## src/rtl/sm83_pkg.sv

```systemverilog
// sm83_pkg: types and constants shared across the sm83 core.
//   s_db_t      - 8-bit data bus byte
//   s_addr_t    - 16-bit memory address
//   seq_state_t - fetch sequencer state (RUN, PREFIX, HALT)
//   OPC_*       - opcodes the sequencer treats specially
package sm83_pkg;

  typedef logic [7:0]  s_db_t;
  typedef logic [15:0] s_addr_t;

  typedef enum logic [1:0] {
    SEQ_RUN    = 2'd0,
    SEQ_PREFIX = 2'd1,
    SEQ_HALT   = 2'd2
  } seq_state_t;

  localparam s_db_t OPC_NOP  = 8'h00;
  localparam s_db_t OPC_CB   = 8'hCB;
  localparam s_db_t OPC_HALT = 8'h76;

endpackage

```

## src/rtl/sm83_fetch.sv

```systemverilog
// sm83_fetch: instruction-fetch and M-cycle sequencer for the sm83 core.
// Performs the overlapped opcode fetch (next opcode is read during the last
// M-cycle of the current instruction), CB-prefix fetch and HALT.
// Ports:
//   clk, reset        - clock (one edge per T-cycle), sync active-high reset
//   d_in              - memory read data, sampled at T4
//   addr_in           - datapath address for non-fetch M-cycles
//   last_m            - decoder: current M-cycle is the instruction's last
//   pc_load, pc_new   - load PC with a jump/call/return target at T4
//   halt, irq_pending - current op is HALT / enabled interrupt pending
//   mem_addr, mem_rd  - memory address and read strobe (combinational)
//   pc, ir, cb        - program counter, current opcode, CB-prefixed flag
//   m_cycle, t_phase  - M-cycle index and T-cycle within the M-cycle
//   halted            - sequencer is in HALT
module sm83_fetch
  import sm83_pkg::*;
#(
  parameter logic [15:0] RESET_PC = 16'h0000,
  parameter int          MAX_M    = 5
) (
  input  logic        clk,
  input  logic        reset,
  input  logic [7:0]  d_in,
  input  logic [15:0] addr_in,
  input  logic        last_m,
  input  logic        pc_load,
  input  logic [15:0] pc_new,
  input  logic        halt,
  input  logic        irq_pending,
  output logic [15:0] mem_addr,
  output logic        mem_rd,
  output logic [15:0] pc,
  output logic [7:0]  ir,
  output logic        cb,
  output logic [2:0]  m_cycle,
  output logic [1:0]  t_phase,
  output logic        halted
);

  seq_state_t state;
  logic       t4;
  s_addr_t    pc_inc;
  logic [2:0] m_next;

  assign t4     = (t_phase == 2'd3);
  assign pc_inc = pc + 16'd1;
  assign m_next = (m_cycle == 3'(MAX_M)) ? m_cycle : m_cycle + 3'd1;
  assign halted = (state == SEQ_HALT);

  // Fetch cycles drive PC; datapath M-cycles use the datapath's address
  // and own their read strobe.
  always_comb begin
    mem_addr = pc;
    mem_rd   = 1'b0;
    case (state)
      SEQ_PREFIX: mem_rd = 1'b1;
      SEQ_RUN: begin
        if (last_m) begin
          mem_rd = 1'b1;
        end else begin
          mem_addr = addr_in;
        end
      end
      default: mem_rd = 1'b0;
    endcase
  end

  always_ff @(posedge clk) begin
    if (reset) begin
      state   <= SEQ_RUN;
      pc      <= RESET_PC;
      ir      <= OPC_NOP;
      cb      <= 1'b0;
      m_cycle <= 3'd0;
      t_phase <= 2'd0;
    end else begin
      t_phase <= t_phase + 2'd1;
      if (t4) begin
        case (state)
          SEQ_RUN: begin
            if (!last_m) begin
              m_cycle <= m_next;
              if (pc_load) pc <= pc_new;
            end else if (halt && !irq_pending) begin
              state <= SEQ_HALT;
            end else begin
              // Opcode commit; a simultaneous pc_load overrides the increment.
              ir      <= d_in;
              cb      <= 1'b0;
              m_cycle <= 3'd0;
              pc      <= pc_load ? pc_new : pc_inc;
              if (d_in == OPC_CB) state <= SEQ_PREFIX;
            end
          end
          SEQ_PREFIX: begin
            // Second byte always commits as a CB opcode, never re-prefixes.
            ir      <= d_in;
            cb      <= 1'b1;
            pc      <= pc_inc;
            m_cycle <= 3'd0;
            state   <= SEQ_RUN;
          end
          SEQ_HALT: begin
            // Wake into a forced NOP whose last M-cycle refetches at pc.
            if (irq_pending) begin
              ir      <= OPC_NOP;
              m_cycle <= 3'd0;
              state   <= SEQ_RUN;
            end
          end
          default: state <= SEQ_RUN;
        endcase
      end
    end
  end

endmodule

```

## config.mk

```make
export PLATFORM = ihp-sg13g2
export DESIGN_NAME = sm83_fetch
export DESIGN_NICKNAME = d
export VERILOG_FILES = /design/src/rtl/sm83_pkg.sv /design/src/rtl/sm83_fetch.sv
export SDC_FILE = /design/constraint.sdc
export NUM_CORES = 1
export LEC_CHECK = 0
export ABC_CLOCK_PERIOD_IN_PS = 2000
export BUFFER_PORTS_ARGS = -buffer_cell sg13g2_buf_4
export CORE_UTILIZATION = 51
export CTS_BUF_LIST = sg13g2_buf_8
export DETAILED_ROUTE_END_ITERATION = 6
export PLACE_DENSITY = 0.82
export SETUP_SLACK_MARGIN = 0.15
export SLEW_MARGIN = 30
export SYNTH_ARGS = -nofsm -noshare
export SYNTH_HDL_FRONTEND = slang
export SYNTH_SLANG_ARGS = --single-unit
export TNS_END_PERCENT = 30
```

## constraint.sdc

```tcl
create_clock -name clk -period 2 [get_ports clk]
set_clock_uncertainty 0.15 [all_clocks]
set_input_delay 0.4 -clock clk [delete_from_list [all_inputs] [get_ports clk]]
set_output_delay 0.4 -clock clk [all_outputs]
set_load 0.005 [all_outputs]
```

==> impl_metrics.ini <==
[status]
status = finished, final reports clean

[floorplan]
nWellTaps = 0
coreArea_mm2 = 0.00726
ios = 94
start_util_pct = 54.2
num_rows = 22
dieWidth_um = 123
die_h_um = 123
die_area_mm2 = 0.0151

[critical_path]
cp-start-kind = input pin
crit_type = in -> out
cp.required_ns = 1.45
endpoint_kind = primary output
worstPathArrival_ns = 1.20
path_max_fanout = 8

[clock_tree]
cts_tree = built
cts_setup_buffers = 0
ctsHoldBuffers = 0
cts_resized = 0
clock_latency_ns = 0.17
cts_buffer_depth = 2
root_buffer = buf_8
clock_sinks = 32
clk_pin_slew_worst_paths_ns = 0.03
cts_made_buffers = 9
h-tree-depth = 3

[sta]
rsz0062_at_grt = false
final_hold_viol_count = 0
worst_pin_slew_ns = 0.386
min_period_ns = 1.75
fin_crit_sh_pct = 87.4
hold_slack_ns = 0.156
fin_tns_setup_ns = 0
layout_setup_ws_ns = 0.253
finalSetupViolations = 0
fmax_mhz = 572
drv_fanout = 0
max_slew_margin_pct = 84.6
slew_viol_final = 0

[drt]
wl_metal2_mm = 5.56
routed_wl_mm = 9.79
num_vias = 2395
ant_nets = 0
metal3_wirelength_mm = 3.97
drt_pre_antenna_iters = 4
vias_per_cell = 5.91
drtIter0Drc = 129
wl_per_cell_um = 24.2
routed-wl-metal4_um = 251
drc = 0

[pwr]
internal_power_mw = 1.34
p_per_area_mw_per_mm2 = 283
seqPwrFrac_pct = 55.7
combPwrFrac_pct = 12.9
clock_power_share_pct = 31.4
p_leak_nw = 140
p_sw_mw = 0.278
swShare_pct = 17.2
ir_drop_v = 0.00428

[grt]
grt.total_usage_pct = 9.03
grt_pass1_vias = 2403
grt_pass1_wl_mm = 15.7
grt_overflow_total = 0
antenna_found_initial = 0
grt_start_max_net_pins = 9

[min_path]
hold_class = reg -> reg

[synthesis]
seq_area_frac_synth_pct = 39.8
yosys-top-cells-area = dfrbpq_1, o21ai_1, mux2_1, nor2_1, a21oi_1
synth_top_cell_area_share_pct = 39.8
synthesis.area_mm2 = 0.00394
syn_inst = 264
synth_largest_area_cell = dfrbpq_1
synth_seq_cells = 32
avgSynthCellArea_um2 = 14.9
synth_warnings = 1
ys_types = 33

[finish]
layout_commonest_cell = buf_4
finalNetCount = 453
utilization_pct = 78.6
fillers = 328
antenna_cells = 0
final_cell_mix = buf_4, o21ai_1, dfrbpq_1, tiehi, buf_1
syn_to_final_growth_pct = 45.0
design_area_mm2 = 0.00571
drive_gt1_share_pct = 27.2

[run]
maxCapViolCount = 0

[place]
place_hpwl_mm = 8.02
placed_area_mm2 = 0.00550
io_buffers = 93
post-place-ws_ns = 0.247
gp_congestion = 0.543
[layer usage]
layer	up-vias	GRT usage (%)	part of all wire, %
Metal3	65	12.3	41
Metal5	-	0	0.082
Metal2	1089	25.5	57
Metal4	2	0.0307	2.6
Metal1	1239	-	-
[critical path, cell delays in order]
cell	delay, ns
buf_4	0.07
nor3_1	0.07
buf_1	0.17
buf_1	0.20
nand2_1	0.09
o21ai_1	0.06
buf_4	0.13
[logic make-up (layout without fill, tap and decap cells)]
logic type	count (synthesis)	count (layout)	share of synthesized area, %
AO/OA/AOI/OAI	79	79	19.7
XOR/XNOR	1	1	0.369
buffers and inverters	32	142	7.46
flip-flops	32	32	39.8
multiplexers	17	17	7.83
other	1	32	0.184
AND/OR/NAND/NOR	102	102	24.7
[power by group through the flow]
stage,Clock [mW],Combinational (mW),Sequential [mW]
detailed placement,0,0.206,0.906
floorplan,0,0.0988,0.903
global placement,0,0.202,0.906
CTS,0.514,0.207,0.899
global route,0.538,0.226,0.901
finish,0.506,0.208,0.899
[synthesized netlist by cell type, drive strengths merged]
library cell,instances
nor2,26
inv,12
nand2,14
tiehi,1
a21oi,19
nor2b,5
and4,1
or3,1
xnor2,1
nor4,8
nand4,14
and2,2
o21ai,39
nand3b,11
a22oi,14
or2,3
and3,1
nand3,6
a221oi,4
nand2b,5
mux2,17
a21o,3
dfrbpq,32
nor3,5
buf,20
[stage by stage]
| stage | std cells | total power [mW] |
|---|---|---|
| after floorplan | 295 | 1.00 |
| after global placement | 396 | 1.11 |
| after detailed placement | 396 | 1.11 |
| after CTS | 405 | 1.62 |
| after global routing | 405 | 1.67 |
| final | 405 | 1.61 |
[area by class of cell]
class / count / area, um2 / share of cell area [%]
tie: 32 / 232 / 4.07
sequential: 32 / 1570 / 27.5
inverter: 12 / 65.3 / 1.14
multi-input combinational: 199 / 2070 / 36.3
clock buffer: 9 / 212 / 3.72
timing repair buffer: 121 / 1560 / 27.4
[final timing paths]
path	slack [ns]	endpoint	startpoint	depth (start not counted)
setup / recovery	0.25	mem_addr[6]	last_m	7
setup reg to reg	0.43	pc[13]	pc[1]	5
hold / removal	0.16	ir[6]	ir[6]	2
hold reg to reg	0.16	ir[6]	ir[6]	2
[flip-flops by register name, indices dropped and copies added, names as in the netlist]
| signal | cells |
|---|---|
| ir | 8 |
| t_phase | 2 |
| cb | 1 |
| pc | 16 |
| m_cycle | 3 |
| state | 2 |
Note: power is estimated with default switching activity, not from simulation.
